Note: the PDK is modified. The flow below ran on IHP SG13G2 with a modified .lib file, in which the cells' delays, pin capacitances and power were randomly rescaled. The results are therefore not those of the original IHP SG13G2. The other PDK files (.lef, .gds, wire RC) are unchanged.

===== config.mk =====
export PLATFORM = ihp-sg13g2
export DESIGN_NAME = semaforo_botoeira
export DESIGN_NICKNAME = d
export VERILOG_FILES = /design/src/rtl/semaforo_botoeira.sv
export SDC_FILE = /design/constraint.sdc
export NUM_CORES = 1
export LEC_CHECK = 0
export ABC_CLOCK_PERIOD_IN_PS = 800
export BUFFER_PORTS_ARGS = -buffer_cell sg13g2_buf_2
export CORE_AREA = 24 24 87 90
export DETAILED_ROUTE_END_ITERATION = 6
export DIE_AREA = 0 0 111 114
export LIB_FILES = /design/modified/sg13g2_stdcell_typ_1p20V_25C.lib
export PLACE_DENSITY = 0.74
export SLEW_MARGIN = 20
export SYNTH_ARGS = -nofsm -noshare
export SYNTH_HDL_FRONTEND = slang
export SYNTH_SLANG_ARGS = --single-unit

===== constraint.sdc =====
create_clock -name clk -period 0.8 [get_ports clk]
set_input_delay 0.16 -clock clk [delete_from_list [all_inputs] [get_ports clk]]
set_output_delay 0.16 -clock clk [all_outputs]
set_load 0.005 [all_outputs]

===== src/rtl/semaforo_botoeira.sv =====
// Purpose: pedestrian push-button front end; debounces btn_raw, issues one-cycle bt, drives wait/served lamps, flags bad light codes.
// Latency: clean btn_raw rise -> bt 2 + DEB_CYCLES + 1 cycles after first sampled high; espera/servido/erro are registered.
// Backpressure: none; bt is fire-and-forget, further presses are dropped until service completes and the holdoff expires.
//
// Ports:
//   clk      rising-edge system clock
//   rst      asynchronous active-high reset
//   btn_raw  raw, bouncing, asynchronous pedestrian button
//   A, B     controller light buses, one-hot: 100 green, 010 yellow, 001 red
//   bt       one-cycle request pulse to the controller
//   espera   wait lamp, accepted press until service begins
//   servido  high while bus A is red after a request
//   erro     sticky flag: A or B carried a non one-hot code
//
// Optional feature: define BOTOEIRA_TIMEOUT_EN to re-issue bt after TIMEOUT_CYCLES
// WAIT cycles without A turning red (unlimited retries). Undefined: WAIT never times out.
module semaforo_botoeira #(
    parameter int unsigned DEB_CYCLES     = 4,
    parameter int unsigned HOLDOFF_CYCLES = 8,
    parameter int unsigned TIMEOUT_CYCLES = 64
) (
    input  logic       clk,
    input  logic       rst,
    input  logic       btn_raw,
    input  logic [2:0] A,
    input  logic [2:0] B,
    output logic       bt,
    output logic       espera,
    output logic       servido,
    output logic       erro
);

    localparam int unsigned DEB_W  = $clog2(DEB_CYCLES + 1);
    localparam int unsigned HOLD_W = $clog2(HOLDOFF_CYCLES + 1);
    localparam logic [DEB_W-1:0]  DEB_MAX  = DEB_W'(DEB_CYCLES);
    localparam logic [HOLD_W-1:0] HOLD_MAX = HOLD_W'(HOLDOFF_CYCLES);
    localparam logic [2:0]        LIGHT_RED = 3'b001;

    // Zero-length debounce/holdoff/timeout windows would break the counters below.
    if (DEB_CYCLES < 1 || HOLDOFF_CYCLES < 1 || TIMEOUT_CYCLES < 1) begin : g_param_chk
        $error("semaforo_botoeira: DEB_CYCLES, HOLDOFF_CYCLES and TIMEOUT_CYCLES must be >= 1");
    end

    typedef enum logic [2:0] {
        ST_IDLE,
        ST_REQ,
        ST_WAIT,
        ST_SERVE,
        ST_HOLD
    } state_t;

    function automatic logic code_bad(input logic [2:0] code);
        logic bad;
        unique case (code)
            3'b100, 3'b010, 3'b001: bad = 1'b0;
            default:                bad = 1'b1;
        endcase
        return bad;
    endfunction

    // ------------------------------------------------------------------
    // Button front end: 2-flop synchronizer, debouncer, press strobe
    // ------------------------------------------------------------------
    logic             sync1_q, sync1_d;
    logic             sync2_q, sync2_d;
    logic [1:0]       sync_fill_q, sync_fill_d;
    logic             deb_q, deb_d;
    logic             deb_dly_q, deb_dly_d;
    logic [DEB_W-1:0] deb_cnt_q, deb_cnt_d;
    logic             arm_q, arm_d;
    logic             btn_s;
    logic             press;

    assign btn_s = sync2_q;

    always_comb begin
        sync1_d   = btn_raw;
        sync2_d   = sync1_q;
        deb_dly_d = deb_q;
        deb_d     = deb_q;
        deb_cnt_d = '0;
        // Counter only runs while the synchronized level disagrees with the
        // accepted level; any agreeing sample restarts the qualification.
        if (btn_s != deb_q) begin
            if (deb_cnt_q == DEB_MAX) begin
                deb_d = btn_s;
            end else begin
                deb_cnt_d = deb_cnt_q + DEB_W'(1);
            end
        end
        // sync_fill counts edges since reset; at 2 the synchronizer output is a
        // real sample rather than its reset value.
        sync_fill_d = (sync_fill_q == 2'd2) ? sync_fill_q : sync_fill_q + 2'd1;
        // A press is only honoured after a genuine released sample, so a button
        // held through reset cannot fire until it is released and pressed again.
        arm_d = arm_q | ((sync_fill_q == 2'd2) & ~btn_s);
    end

    assign press = deb_q & ~deb_dly_q & arm_q;

    always_ff @(posedge clk or posedge rst) begin
        if (rst) begin
            sync1_q     <= 1'b0;
            sync2_q     <= 1'b0;
            sync_fill_q <= 2'd0;
            deb_q       <= 1'b0;
            deb_dly_q   <= 1'b0;
            deb_cnt_q   <= '0;
            arm_q       <= 1'b0;
        end else begin
            sync1_q     <= sync1_d;
            sync2_q     <= sync2_d;
            sync_fill_q <= sync_fill_d;
            deb_q       <= deb_d;
            deb_dly_q   <= deb_dly_d;
            deb_cnt_q   <= deb_cnt_d;
            arm_q       <= arm_d;
        end
    end

    // ------------------------------------------------------------------
    // Illegal light code monitor (sticky)
    // ------------------------------------------------------------------
    logic chk_en_q, chk_en_d;
    logic erro_q, erro_d;

    always_comb begin
        // Buses are still settling in the first cycle after reset release.
        chk_en_d = 1'b1;
        erro_d   = erro_q | (chk_en_q & (code_bad(A) | code_bad(B)));
    end

    always_ff @(posedge clk or posedge rst) begin
        if (rst) begin
            chk_en_q <= 1'b0;
            erro_q   <= 1'b0;
        end else begin
            chk_en_q <= chk_en_d;
            erro_q   <= erro_d;
        end
    end

    // ------------------------------------------------------------------
    // Request / service FSM with registered outputs
    // ------------------------------------------------------------------
    state_t            state_q, state_d;
    logic              bt_q, bt_d;
    logic              espera_q, espera_d;
    logic              servido_q, servido_d;
    logic [HOLD_W-1:0] hold_cnt_q, hold_cnt_d;
    logic [HOLD_W-1:0] hold_inc;
    logic              a_red;

    assign a_red    = (A == LIGHT_RED);
    assign hold_inc = (hold_cnt_q == HOLD_MAX) ? hold_cnt_q : hold_cnt_q + HOLD_W'(1);

`ifdef BOTOEIRA_TIMEOUT_EN
    localparam int unsigned WAIT_W = $clog2(TIMEOUT_CYCLES + 1);
    localparam logic [WAIT_W-1:0] WAIT_MAX = WAIT_W'(TIMEOUT_CYCLES);

    logic [WAIT_W-1:0] wait_cnt_q, wait_cnt_d;
    logic [WAIT_W-1:0] wait_inc;

    assign wait_inc = (wait_cnt_q == WAIT_MAX) ? wait_cnt_q : wait_cnt_q + WAIT_W'(1);
`endif

    always_comb begin
        state_d    = state_q;
        hold_cnt_d = hold_cnt_q;
`ifdef BOTOEIRA_TIMEOUT_EN
        wait_cnt_d = wait_cnt_q;
`endif
        unique case (state_q)
            ST_IDLE: begin
                if (press) state_d = ST_REQ;
            end
            ST_REQ: begin
                // Always spend one WAIT cycle, even if A is already red.
                state_d = ST_WAIT;
`ifdef BOTOEIRA_TIMEOUT_EN
                wait_cnt_d = '0;
`endif
            end
            ST_WAIT: begin
                if (a_red) begin
                    state_d = ST_SERVE;
                end
`ifdef BOTOEIRA_TIMEOUT_EN
                else if (wait_inc == WAIT_MAX) begin
                    // Controller never answered: retry the request.
                    state_d    = ST_REQ;
                    wait_cnt_d = '0;
                end else begin
                    wait_cnt_d = wait_inc;
                end
`endif
            end
            ST_SERVE: begin
                if (!a_red) begin
                    state_d    = ST_HOLD;
                    hold_cnt_d = '0;
                end
            end
            ST_HOLD: begin
                hold_cnt_d = hold_inc;
                if (hold_inc == HOLD_MAX) state_d = ST_IDLE;
            end
            default: begin
                state_d = ST_IDLE;
            end
        endcase

        // Outputs decoded from the next state so they line up with state_q.
        bt_d      = (state_d == ST_REQ);
        espera_d  = (state_d == ST_REQ) || (state_d == ST_WAIT);
        servido_d = (state_d == ST_SERVE);
    end

    always_ff @(posedge clk or posedge rst) begin
        if (rst) begin
            state_q    <= ST_IDLE;
            bt_q       <= 1'b0;
            espera_q   <= 1'b0;
            servido_q  <= 1'b0;
            hold_cnt_q <= '0;
`ifdef BOTOEIRA_TIMEOUT_EN
            wait_cnt_q <= '0;
`endif
        end else begin
            state_q    <= state_d;
            bt_q       <= bt_d;
            espera_q   <= espera_d;
            servido_q  <= servido_d;
            hold_cnt_q <= hold_cnt_d;
`ifdef BOTOEIRA_TIMEOUT_EN
            wait_cnt_q <= wait_cnt_d;
`endif
        end
    end

    assign bt      = bt_q;
    assign espera  = espera_q;
    assign servido = servido_q;
    assign erro    = erro_q;

endmodule


===== ihp-sg13g2_excerpts/config.mk =====
# From ihp-sg13g2/config.mk (excerpt)
# A value set with ?= is a default, which the design's own settings replace.
export DONT_USE_CELLS += \
sg13g2_lgcp_1 \
sg13g2_sighold \
sg13g2_slgcp_1 \
sg13g2_dfrbp_2
export MIN_ROUTING_LAYER    ?= Metal2
export MAX_ROUTING_LAYER    ?= Metal5

===== ihp-sg13g2_excerpts/tech.lef =====
# From ihp-sg13g2/lef/sg13g2_tech.lef (excerpt)
LAYER Metal2
  TYPE ROUTING ;
  DIRECTION VERTICAL ;
  PITCH 0.48 ;
  WIDTH 0.20 ;
END Metal2
LAYER Metal3
  TYPE ROUTING ;
  DIRECTION HORIZONTAL ;
  PITCH 0.42 ;
  WIDTH 0.20 ;
END Metal3
LAYER Metal4
  TYPE ROUTING ;
  DIRECTION VERTICAL ;
  PITCH 0.48 ;
  WIDTH 0.20 ;
END Metal4
LAYER Metal5
  TYPE ROUTING ;
  DIRECTION HORIZONTAL ;
  PITCH 0.42 ;
  WIDTH 0.20 ;
END Metal5
# From ihp-sg13g2/lef/sg13g2_stdcell.lef (excerpt)
SITE CoreSite
  CLASS CORE ;
  SIZE 0.48 BY 3.78 ;
END CoreSite

===== ihp-sg13g2_excerpts/setRC.tcl =====
# From ihp-sg13g2/setRC.tcl (excerpt)
# kohm/um and pF/um, for estimates until the routed wires are extracted.
set_layer_rc -layer Metal2 -resistance 2.53519E-03 -capacitance 1.69121E-04
set_layer_rc -layer Metal3 -resistance 1.54329E-03 -capacitance 1.82832E-04
set_layer_rc -layer Metal4 -resistance 6.31424E-04 -capacitance 1.66454E-04
set_layer_rc -layer Metal5 -resistance 6.84051E-04 -capacitance 8.57431E-05
set_wire_rc -signal -resistance 2.07259E-03 -capacitance 1.73072E-04
set_wire_rc -clock -resistance 2.48603E-03 -capacitance 1.44812E-04

===== ihp-sg13g2_excerpts/modified/cells.lib =====
/* modified .lib (not the original values) */
/* Excerpt of the modified library that the flow read. Cells: for some kinds of gate, the type with
   the most total area after synthesis (run 1). It also covers part of the worst setup path after
   synthesis (run 1). Some of that path's arcs have their delay table, with only the index points
   near the path's slews and loads. Further tables are examples, with their first few index points
   only. Everything else is left out. */
/* /design/modified/sg13g2_stdcell_typ_1p20V_25C.lib (modified) */
library (sg13g2_stdcell_typ_1p20V_25C) {
  delay_model : table_lookup;
  capacitive_load_unit (1,pf);
  leakage_power_unit : "1pW";
  time_unit : "1ns";
  voltage_unit : "1V";
  nom_voltage : 1.2;
  power_lut_template (POWER_7x7ds1) {
    variable_1 : input_transition_time;
    variable_2 : total_output_net_capacitance;
  }
  lu_table_template (TIMING_DELAY_7x7ds1) {
    variable_1 : input_net_transition;
    variable_2 : total_output_net_capacitance;
  }
  power_lut_template (passive_POWER_7x1ds1) {
    variable_1 : input_transition_time;
  }
  cell (sg13g2_a21oi_1) {
    area : 9.072;
    cell_leakage_power : 99.595;
    pin (Y) {
      direction : "output";
      function : "!((A1*A2)+B1)";
      timing () {
        related_pin : "A1";
        timing_sense : negative_unate;
        timing_type : combinational;
        cell_rise (TIMING_DELAY_7x7ds1) {
          index_1 ("0.0186, 0.0966, 0.174");
          index_2 ("0.001, 0.0234, 0.039");
          values ( \
            "0.032368, 0.123305, 0.185428", \
            "0.050127, 0.145702, 0.208117", \
            "0.0598483, 0.164532, 0.227741" \
          );
        }
      }
    }
    pin (A1) {
      direction : "input";
      capacitance : 0.00313448;
      rise_capacitance : 0.00310536;
      fall_capacitance : 0.0031636;
    }
    pin (A2) {
      direction : "input";
      capacitance : 0.00317147;
      rise_capacitance : 0.00321965;
      fall_capacitance : 0.00312329;
    }
    pin (B1) {
      direction : "input";
      capacitance : 0.00299342;
      rise_capacitance : 0.00306675;
      fall_capacitance : 0.0029201;
    }
  }
  cell (sg13g2_and3_1) {
    area : 12.7008;
    cell_leakage_power : 212.66;
    pin (X) {
      direction : "output";
      function : "(A*B*C)";
      timing () {
        related_pin : "A";
        timing_sense : positive_unate;
        timing_type : combinational;
        cell_rise (TIMING_DELAY_7x7ds1) {
          index_1 ("0.0186, 0.0966, 0.174");
          index_2 ("0.001, 0.0234, 0.039");
          values ( \
            "0.0593343, 0.109235, 0.138251", \
            "0.080322, 0.13056, 0.159766", \
            "0.0956003, 0.146851, 0.176071" \
          );
        }
      }
    }
    pin (A) {
      direction : "input";
      capacitance : 0.00256108;
      rise_capacitance : 0.00255389;
      fall_capacitance : 0.00256826;
    }
    pin (B) {
      direction : "input";
      capacitance : 0.00253955;
      rise_capacitance : 0.0025821;
      fall_capacitance : 0.00249701;
    }
    pin (C) {
      direction : "input";
      capacitance : 0.0025477;
      rise_capacitance : 0.00260238;
      fall_capacitance : 0.00249303;
    }
  }
  cell (sg13g2_dfrbpq_1) {
    area : 48.9888;
    cell_leakage_power : 699.407;
    pin (Q) {
      direction : "output";
      function : "IQ";
      timing () {
        related_pin : "CLK";
        timing_sense : non_unate;
        timing_type : rising_edge;
        cell_rise (TIMING_DELAY_7x7ds1) {
          index_1 ("0.0186, 0.0966, 0.174");
          index_2 ("0.001, 0.0234, 0.039");
          values ( \
            "0.0937872, 0.132934, 0.158923", \
            "0.11633, 0.155821, 0.18188", \
            "0.131731, 0.17115, 0.197203" \
          );
        }
      }
    }
    pin (CLK) {
      direction : "input";
      capacitance : 0.00216035;
      rise_capacitance : 0.00231609;
      fall_capacitance : 0.00197865;
      internal_power () {
        rise_power (passive_POWER_7x1ds1) {
          index_1 ("0.0186, 0.0966");
          values ( \
            "0.00640714, 0.00618309" \
          );
        }
      }
    }
    pin (D) {
      direction : "input";
      capacitance : 0.0011073;
      rise_capacitance : 0.00109943;
      fall_capacitance : 0.00111518;
    }
    pin (RESET_B) {
      direction : "input";
      capacitance : 0.00396759;
      rise_capacitance : 0.00397534;
      fall_capacitance : 0.00396114;
    }
    ff (IQ,IQN) {
      clear : "RESET_B'";
      clocked_on : "CLK";
      next_state : "D";
    }
  }
  cell (sg13g2_inv_1) {
    area : 5.4432;
    cell_leakage_power : 94.5048;
    pin (Y) {
      direction : "output";
      function : "!(A)";
      timing () {
        related_pin : "A";
        timing_sense : negative_unate;
        timing_type : combinational;
        cell_rise (TIMING_DELAY_7x7ds1) {
          index_1 ("0.0186, 0.0966");
          index_2 ("0.001, 0.0234");
          values ( \
            "0.0168631, 0.0696155", \
            "0.0326634, 0.104451" \
          );
        }
      }
    }
    pin (A) {
      direction : "input";
      capacitance : 0.00263805;
      rise_capacitance : 0.00268566;
      fall_capacitance : 0.00259045;
    }
  }
  cell (sg13g2_mux2_1) {
    area : 18.144;
    cell_leakage_power : 214.315;
    pin (X) {
      direction : "output";
      function : "(!S*A0)+(S*A1)";
      timing () {
        related_pin : "A1";
        timing_sense : positive_unate;
        timing_type : combinational;
        cell_fall (TIMING_DELAY_7x7ds1) {
          index_1 ("0.0186, 0.0966, 0.174");
          index_2 ("0.001, 0.0234");
          values ( \
            "0.107663, 0.190662", \
            "0.142829, 0.226925", \
            "0.169496, 0.25595" \
          );
        }
      }
    }
    pin (A0) {
      direction : "input";
      capacitance : 0.00216883;
      rise_capacitance : 0.00220195;
      fall_capacitance : 0.0021357;
    }
    pin (A1) {
      direction : "input";
      capacitance : 0.00225;
      rise_capacitance : 0.00228298;
      fall_capacitance : 0.00221701;
    }
    pin (S) {
      direction : "input";
      capacitance : 0.00393924;
      rise_capacitance : 0.00397534;
      fall_capacitance : 0.00390314;
    }
  }
  cell (sg13g2_nand2b_1) {
    area : 9.072;
    cell_leakage_power : 126.046;
    pin (Y) {
      direction : "output";
      function : "!(!A_N*B)";
    }
    pin (A_N) {
      direction : "input";
      capacitance : 0.00159195;
      rise_capacitance : 0.00161319;
      fall_capacitance : 0.0015707;
    }
    pin (B) {
      direction : "input";
      capacitance : 0.00214801;
      rise_capacitance : 0.00223203;
      fall_capacitance : 0.002064;
    }
  }
  cell (sg13g2_nand2b_2) {
    area : 14.5152;
    pin (Y) {
      direction : "output";
      function : "!(!A_N*B)";
      timing () {
        related_pin : "B";
        timing_sense : negative_unate;
        timing_type : combinational;
        cell_fall (TIMING_DELAY_7x7ds1) {
          index_1 ("0.0186, 0.0966, 0.174");
          index_2 ("0.001, 0.0468, 0.078");
          values ( \
            "0.0184227, 0.0864943, 0.131198", \
            "0.0325274, 0.114152, 0.15936", \
            "0.0403631, 0.138191, 0.186152" \
          );
        }
      }
    }
    pin (A_N) {
      direction : "input";
      capacitance : 0.00156177;
      rise_capacitance : 0.00158478;
      fall_capacitance : 0.00153877;
    }
    pin (B) {
      direction : "input";
      capacitance : 0.00398712;
      rise_capacitance : 0.00405295;
      fall_capacitance : 0.00392129;
    }
  }
  cell (sg13g2_nor2_1) {
    area : 7.2576;
    cell_leakage_power : 116.093;
    pin (Y) {
      direction : "output";
      function : "!(A+B)";
      timing () {
        related_pin : "A";
        timing_sense : negative_unate;
        timing_type : combinational;
        cell_rise (TIMING_DELAY_7x7ds1) {
          index_1 ("0.0186, 0.0966, 0.174");
          index_2 ("0.001, 0.0234, 0.039");
          values ( \
            "0.0251687, 0.10375, 0.157618", \
            "0.0393664, 0.122424, 0.176473", \
            "0.0470808, 0.138718, 0.193456" \
          );
        }
      }
    }
    pin (A) {
      direction : "input";
      capacitance : 0.0022501;
      rise_capacitance : 0.00222901;
      fall_capacitance : 0.00227119;
    }
    pin (B) {
      direction : "input";
      capacitance : 0.0021601;
      rise_capacitance : 0.00221465;
      fall_capacitance : 0.00210555;
    }
  }
  cell (sg13g2_o21ai_1) {
    area : 9.072;
    cell_leakage_power : 139.304;
    pin (Y) {
      direction : "output";
      function : "!((A1+A2)*B1)";
      timing () {
        related_pin : "A2";
        timing_sense : negative_unate;
        timing_type : combinational;
        cell_rise (TIMING_DELAY_7x7ds1) {
          index_1 ("0.0186, 0.0966");
          index_2 ("0.001, 0.0234");
          values ( \
            "0.0473719, 0.175255", \
            "0.0711969, 0.204114" \
          );
        }
      }
      internal_power () {
        related_pin : "B1";
        rise_power (POWER_7x7ds1) {
          index_1 ("0.0186, 0.0966");
          index_2 ("0.001, 0.0234, 0.039");
          values ( \
            "0.00158805, 0.00206962, 0.00206247", \
            "0.00144423, 0.0018483, 0.00188484" \
          );
        }
      }
    }
    pin (A1) {
      direction : "input";
      capacitance : 0.00337155;
      rise_capacitance : 0.00346418;
      fall_capacitance : 0.00327892;
    }
    pin (A2) {
      direction : "input";
      capacitance : 0.0033406;
      rise_capacitance : 0.00352754;
      fall_capacitance : 0.00315366;
    }
    pin (B1) {
      direction : "input";
      capacitance : 0.00320963;
      rise_capacitance : 0.00329962;
      fall_capacitance : 0.00311964;
    }
  }
  cell (sg13g2_or2_1) {
    area : 9.072;
    cell_leakage_power : 186.13;
    pin (X) {
      direction : "output";
      function : "(A+B)";
      timing () {
        related_pin : "A";
        timing_sense : positive_unate;
        timing_type : combinational;
        cell_fall (TIMING_DELAY_7x7ds1) {
          index_1 ("0.0186, 0.0966");
          index_2 ("0.001, 0.0234");
          values ( \
            "0.100147, 0.169966", \
            "0.131855, 0.202563" \
          );
        }
      }
    }
    pin (A) {
      direction : "input";
      capacitance : 0.00199969;
      rise_capacitance : 0.00199203;
      fall_capacitance : 0.00200733;
    }
    pin (B) {
      direction : "input";
      capacitance : 0.00186067;
      rise_capacitance : 0.00190266;
      fall_capacitance : 0.00181867;
    }
  }
  cell (sg13g2_tiehi) {
    area : 7.2576;
    cell_leakage_power : 57.4854;
    pin (L_HI) {
      direction : "output";
      function : "1";
    }
  }
  cell (sg13g2_xnor2_1) {
    area : 14.5152;
    cell_leakage_power : 144.128;
    pin (Y) {
      direction : "output";
      function : "!(A^B)";
      timing () {
        related_pin : "A";
        timing_sense : non_unate;
        timing_type : combinational;
        cell_rise (TIMING_DELAY_7x7ds1) {
          index_1 ("0.0186, 0.0966");
          index_2 ("0.001, 0.0234, 0.039");
          values ( \
            "0.0592917, 0.203192, 0.301218", \
            "0.0893122, 0.238255, 0.336678" \
          );
        }
      }
      internal_power () {
        related_pin : "B";
        rise_power (POWER_7x7ds1) {
          index_1 ("0.0186, 0.0966");
          index_2 ("0.001, 0.0234");
          values ( \
            "0.00548872, 0.0054659", \
            "0.00525605, 0.00536483" \
          );
        }
      }
    }
    pin (A) {
      direction : "input";
      capacitance : 0.00522826;
      rise_capacitance : 0.00525913;
      fall_capacitance : 0.0051974;
    }
    pin (B) {
      direction : "input";
      capacitance : 0.00473213;
      rise_capacitance : 0.00475194;
      fall_capacitance : 0.00471232;
    }
  }
}

# results with the modified .lib
# [The excerpt's cells in the synthesized netlist (run 1)]
[synth_cell_usage] lib_cell="dfrbpq_1" count=22 area_um2=1077.8
[synth_cell_usage] lib_cell="xnor2_1" count=5 area_um2=72.6
[synth_cell_usage] lib_cell="o21ai_1" count=7 area_um2=63.5
[synth_cell_usage] lib_cell="nor2_1" count=7 area_um2=50.8
[synth_cell_usage] lib_cell="a21oi_1" count=5 area_um2=45.4
[synth_cell_usage] lib_cell="nand2b_1" count=5 area_um2=45.4
[synth_cell_usage] lib_cell="mux2_1" count=2 area_um2=36.3
[synth_cell_usage] lib_cell="and3_1" count=2 area_um2=25.4
[synth_cell_usage] lib_cell="inv_1" count=4 area_um2=21.8
[synth_cell_usage] lib_cell="or2_1" count=2 area_um2=18.1
[synth_cell_usage] lib_cell="nand2b_2" count=1 area_um2=14.5
[synth_cell_usage] lib_cell="tiehi" count=1 area_um2=7.3
[synth_cell_usage] lib_cell="other types (9)" count=23 area_um2=243.1
[synth_cell_usage] lib_cell="total" count=86 area_um2=1721.9

# [Slew, load and delay along the worst setup path after synthesis (run 1)]
# No wires, ideal clock.
[synth_path_start] path_type="input port to flip-flop" input_arrival_ns=0.1600
[synth_arcs] lib_cell="or2_1" pins="A->X" edges="fall->fall" input_transition_ns=0.0000 output_load_pF=0.0022 cell_delay_ns=0.0964
[synth_arcs] lib_cell="mux2_1" pins="A1->X" edges="fall->fall" input_transition_ns=0.0275 output_load_pF=0.0032 cell_delay_ns=0.1196
[synth_arcs] lib_cell="o21ai_1" pins="A2->Y" edges="fall->rise" input_transition_ns=0.0399 output_load_pF=0.0040 cell_delay_ns=0.0715
[synth_arcs] lib_cell="nand2b_2" pins="B->Y" edges="rise->fall" input_transition_ns=0.0643 output_load_pF=0.0011 cell_delay_ns=0.0269
[synth_path_end] arrival_time_ns=0.4744 required_ns=0.7299 slack_ns=0.2556

# results with the modified .lib
==> results of run 1 <==
[cells in the mapped netlist]
master,n,area (um2)
nor2b_1,3,27.22
and3_1,2,25.40
a21oi_1,5,45.36
tiehi,1,7.258
xor2_1,3,43.55
o21ai_1,7,63.50
and2_1,1,9.072
nor3_1,5,45.36
or2_1,2,18.14
nand2b_1,5,45.36
mux2_1,2,36.29
nor2_1,7,50.80
xnor2_1,5,72.58
nand2_1,3,21.77
nand2b_2,1,14.52
nand4_1,2,21.77
nor4_1,1,10.89
nand3b_1,3,38.10
a21o_1,2,25.40
inv_1,4,21.77
dfrbpq_1,22,1078
[metrics by stage]
| stage | power (mW) | instances | utilization, % | cell area, um2 |
|---|---|---|---|---|
| 2_1_floorplan | 1.516 | 86 | - | 1722 |
| 3_3_place_gp | 1.635 | 101 | 48.71 | 1853 |
| 6_report | 1.916 | 108 | 50.19 | 1909 |
| 4_1_cts | 1.940 | 108 | 50.19 | 1909 |
| 5_1_grt | 2.090 | 108 | 50.19 | 1909 |
| 3_5_place_dp | 1.665 | 101 | 48.71 | 1853 |
[flip-flops by register name, summed over array words and instances (netlist names)]
name,cells
deb_dly_q,1
deb_cnt_q,3
servido,1
espera,1
state_q,3
sync_fill_q,2
deb_dly_d,1
hold_cnt_q,4
arm_q,1
btn_s,1
bt,1
sync1_q,1
chk_en_q,1
erro,1
[power by group]
group	switching, mW	internal [mW]
Sequential	0.149	1.09
Combinational	0.208	0.199
Clock	0.178	0.0889
[final cells by class]
cell class	count	area (um2)
clock buffers	5	45.36
clock inverters	2	10.89
fillers	221	1894
inverters	4	21.77
multi-input cells	59	615.1
flip-flops and latches	22	1078
tie cells	1	7.258
repair buffers	15	130.6
[layer usage]
layer,track usage (%),up-vias,share of wire (%)
Metal5,0,-,0
Metal4,0,0,0.046
Metal3,4.831,2,49
Metal2,6.363,290,51
Metal1,-,349,-
[worst max path at each step]
stage	end	cells past startpoint	slack [ns]
finish	state_q[2]$_DFF_PP0_	4	0.28
global route	state_q[2]$_DFF_PP0_	4	0.21
CTS	hold_cnt_q[3]$_DFFE_PP0P_	4	0.29
detailed placement	erro$_DFF_PP0_	5	0.16
global placement	erro$_DFF_PP0_	5	0.16
floorplan	erro$_DFF_PP0_	4	0.26
[cell usage in the layout (no fill, tap or decap), types with 2 or more instances in the layout]
cell type	n
a21o_1	2
a21oi_1	5
and3_1	2
buf_1	3
buf_2	17
dfrbpq_1	22
inv_1	6
mux2_1	2
nand2_1	3
nand2b_1	5
nand3b_1	3
nand4_1	2
nor2_1	7
nor2b_1	3
nor3_1	5
o21ai_1	7
or2_1	2
xnor2_1	5
xor2_1	3
[worst max-delay path: stages, from the launching register on]
cell	delay (ns)
dfrbpq_1	0.13
nor2_1	0.08
nand2_1	0.10
nor3_1	0.07
or2_1	0.08
[kinds of logic (layout without fill, tap and decap cells)]
logic type,after synthesis,count (layout),share of synthesized area [%]
AND/OR/NAND/NOR,35,35,19.07
flip-flops,22,22,62.59
AO/OA/AOI/OAI,14,14,7.798
XOR/XNOR,8,8,6.744
buffers and inverters,4,26,1.264
multiplexers,2,2,2.107
other,1,1,0.4215
==> flow_metrics.tcl, run 1 <==
set metrics [dict create \
    status "complete, no violations" \
    p_per_area_nw_per_um2 1004 \
    cts-buffers-inserted 5 \
    io_pins 13 \
    reg2reg_slack_ns 0.28 \
    hold_path_end "sync1_q$_DFF_PP0_" \
    cts_setup_buffers 0 \
    yosysSeqAreaShare_pct 62.59 \
    layout_setup_ws_ns 0.2809 \
    min_period_ns 0.5191 \
    drv_fanout 0 \
    min_path_type "input port to flop" \
    fmax_mhz 1926 \
    grt-ovfl-total 0 \
    drv_cap 0 \
    fin_crit_sh_pct 64.89 \
    ys_warn_count 1 \
    cts-root-buf "buf_2" \
    tap-cell-count 0 \
    max-slew-margin-rel_pct 94.09 \
    slew_viol_final 0 \
    r2r_start "state_q[1]$_DFF_PP0_" \
    ys_types 21 \
    cp_data_required_time_ns 0.89 \
    postRouteWirelength_mm 2.172 \
    setup_tns_ns 0 \
    crit_arrival_ns 0.61 \
    wl_metal3_mm 1.073 \
    synthCells 86 \
    rr_endpoint "state_q[2]$_DFF_PP0_" \
    via_count 641 \
    hold_violations 0 \
    dieArea_um2 12650 \
    diodes 0 \
    start_kind "flop" \
    drt_iter0_drc 16 \
    rsz0062_at_grt "no" \
    grt_use_total_pct 2.753 \
    setup_violations 0 \
    p_leak_nw 131.2 \
    numPortBuffers 12 \
    rows 16 \
    cts_buffer_depth 2 \
    clkSlewWorstSetupHoldPaths_ns 0.05 \
    synth.cell_area_um2 1722 \
    postRouteAntennaNets 0 \
    routedWlPerCell_um 20.11 \
    post_cts_resize_count 0 \
    hold_buffers 0 \
    grt_pass1_wl_mm 3.808 \
    grt_max_degree 8 \
    antenna_found_initial 0 \
    cts_tree "built" \
    clock_sinks 22 \
    nets 117 \
    gp_congestion 0.5245 \
    first_pass_iters 4 \
    wl_metal4_um 1 \
    crit_fanout 6 \
    die_w_um 111 \
    startpoint "state_q[1]$_DFF_PP0_" \
    grt_pass1_vias 651 \
    place_hpwl_mm 1.712 \
    whs_ns 0.06409 \
    place_ws_ns 0.1567 \
    avgViaCountPerCell 5.935 \
    clk_latency_ns 0.16 \
    synth_nets 95 \
    drc 0 \
    die_h_um 114 \
    syn_area_per_cell_um2 20.02 \
    metal2_length_mm 1.098 \
    ctsHtreeMaxLevel 2 \
    worstSetupPathType "flop to flop" \
    finalClockSkew_ns 0.004747 \
    endpoint_kind "flop" \
    tightestPinTransition_ns 0.1483 \
    hold_start "btn_raw" \
    r2r_cells 4 \
    ys_ff_latch 22 \
    core_um2 3803 \
    min_path_cells 1 \
    syn_to_final_growth_pct 10.85 \
    drive_gt1_share_pct 16.67 \
    vdd_drop_max_v 0.005077 \
    start_util_pct 45.28 \
]
(Power assumes the default switching activity.)
==> run 2: changes to the inputs <==
Settings changed: ABC_AREA set to 1, PLACE_DENSITY 0.74 to 0.72.
# results with the modified .lib
==> flow_metrics.tcl, run 2 <==
set metrics [dict create \
    status "complete, no violations" \
    yosys-top-cells-count "22 x dfrbpq_1, 20 x nand2_1, 14 x nor2_1, 11 x inv_1, 8 x nand3_1" \
    grt_max_degree 9 \
    yosysSeqAreaShare_pct 61.88 \
    netlist.area_leader.share_pct 61.88 \
    max-slew-margin-rel_pct 94.31 \
    cp_cell_sequence "buf_2" \
    diodes 0 \
    syn_area_per_cell_um2 17.08 \
    setup_violations 0 \
    postRouteAntennaNets 0 \
    synth_area_leaders "dfrbpq_1 62%, nand2_1 8.3%, nor2_1 5.8%" \
    dieArea_um2 12650 \
    mostFrequentLayoutCells "22 x dfrbpq_1, 20 x nand2_1, 18 x buf_2, 14 x nor2_1, 13 x inv_1" \
    synthCells 102 \
    synthFlopType "dfrbpq_1" \
    critical_path_buf_inv_count 1 \
    avgViaCountPerCell 5.444 \
    largest_reg_flops 4 \
    via_count 675 \
    synth_most_common_cell "dfrbpq_1" \
    fin_crit_sh_pct 63.46 \
    cts_tree "built" \
    critical-path-top-delay-family "flip-flops" \
    cts-root-buf "buf_2" \
    reg2reg_slack_ns 0.36 \
    gp_congestion 0.5190 \
    fmax_mhz 1970 \
    syn_to_final_growth_pct 10.83 \
    p_leak_nw 130.4 \
    clk_latency_ns 0.17 \
    ctsHtreeMaxLevel 2 \
    core_um2 3803 \
    grt_pass1_vias 735 \
    setup_tns_ns 0 \
    synth.cell_area_um2 1742 \
    cts-buffers-inserted 5 \
    crit_arrival_ns 0.35 \
    die_w_um 111 \
    grt-ovfl-total 0 \
    drv_cap 0 \
    endpoint_kind "primary output" \
    start_kind "flop" \
    tightestPinTransition_ns 0.1428 \
    grt_pass1_wl_mm 4.010 \
    hold_buffers 0 \
    ys_ff_latch 22 \
    drive_gt1_share_pct 21.77 \
    tap-cell-count 0 \
    min_path_type "input port to flop" \
    largest-register "hold_cnt_q" \
    cp_slowest_stage_delay_ns 0.11 \
    cts_setup_buffers 0 \
    vdd_drop_max_v 0.005067 \
    postRouteWirelength_mm 2.416 \
    slew_viol_final 0 \
    layout_setup_ws_ns 0.2923 \
    drt_iter0_drc 40 \
    grt_use_total_pct 2.975 \
    antenna_found_initial 0 \
    clkSlewWorstSetupHoldPaths_ns 0.05 \
    ys_warn_count 1 \
    drc 0 \
    final_common_cell "dfrbpq_1" \
    clock_sinks 22 \
    drv_fanout 0 \
    synth_nets 111 \
    p_per_area_nw_per_um2 986.8 \
    crit_slowest_cell "dfrbpq_1" \
    worstSetupPathType "flop to primary output" \
    hold_violations 0 \
    crit_fanout 2 \
    dp_cells 117 \
    stdcell_count 124 \
    numPortBuffers 12 \
    whs_ns 0.06109 \
    routedWlPerCell_um 19.48 \
    place_hpwl_mm 1.877 \
    die_h_um 114 \
    finalClockSkew_ns 0.003900 \
    place_ws_ns 0.2678 \
    post_cts_resize_count 0 \
    rsz0062_at_grt "no" \
    total_power_mw 1.905 \
    yosysTopAreaCell "dfrbpq_1" \
    io_pins 13 \
    min_period_ns 0.5077 \
    nets 133 \
    first_pass_iters 4 \
    cp_data_required_time_ns 0.64 \
    cts_buffer_depth 2 \
    ys_types 18 \
    start_util_pct 45.80 \
    reg_top3 "hold_cnt_q x4, deb_cnt_q x3, state_q x3" \
    rows 16 \
]
## run 2: changes by cell type in the layout (fill, tap and decap cells not counted), sizes merged, moves of 4 or more
cell	delta
inv	+7
nand2	+22
nand3	+8
nor2	+10
nor3	-4
o21ai	-5
xnor2	-5
## run 2: cells by family (layout without fill, tap and decap cells)
| group | Yosys count | after routing | synth area share [%] |
|---|---|---|---|
| xor+xnor | 3 | 3 | 2.500 |
| buf+inv | 11 | 33 | 3.437 |
| other cells | 1 | 1 | 0.4167 |
| compound gates | 5 | 5 | 2.604 |
| simple gates | 60 | 60 | 29.17 |
| flops | 22 | 22 | 61.88 |
## run 2: cell type report
class / instances / area, um2
Clock buffer: 5 / 45.36
Tie cell: 1 / 7.258
Inverter: 11 / 59.88
Fill cell: 223 / 1872
Multi-Input combinational cell: 68 / 596.9
Timing Repair Buffer: 15 / 132.5
Clock inverter: 2 / 10.89
Sequential cell: 22 / 1078
## run 2: layer usage
layer	wire length, um	vias up	GRT usage [%]
Metal4	2	0	0
Metal3	1168	2	5.001
Metal5	0	-	0
Metal1	-	376	-
Metal2	1244	297	7.173
## run 2: final timing paths
check | endpoint | from | cells past startpoint
max in group asynchronous | sync_fill_q[0]$_DFFE_PP0N_ | rst | 3
worst max register to register | hold_cnt_q[2]$_DFFE_PP0P_ | state_q[1]$_DFF_PP0_ | 4
min in group asynchronous | deb_cnt_q[1]$_DFF_PP0_ | rst | 2
worst min-delay path | sync1_q$_DFF_PP0_ | btn_raw | 1
worst min register to register | btn_s$_DFF_PP0_ | sync1_q$_DFF_PP0_ | 0
worst max-delay path | erro | erro$_DFF_PP0_ | 1
## run 2: per-stage QoR
stage / cell area (um2) / util, %
2_1_floorplan: 1742 / -
3_3_place_gp: 1874 / 49.28
3_5_place_dp: 1874 / 49.28
4_1_cts: 1931 / 50.76
5_1_grt: 1931 / 50.76
6_report: 1931 / 50.76
## run 2: power breakdown
group	internal [mW]	switching, mW
Combinational	0.153	0.257
Clock	0.0889	0.185
Sequential	1.10	0.116
Total	1.35	0.558
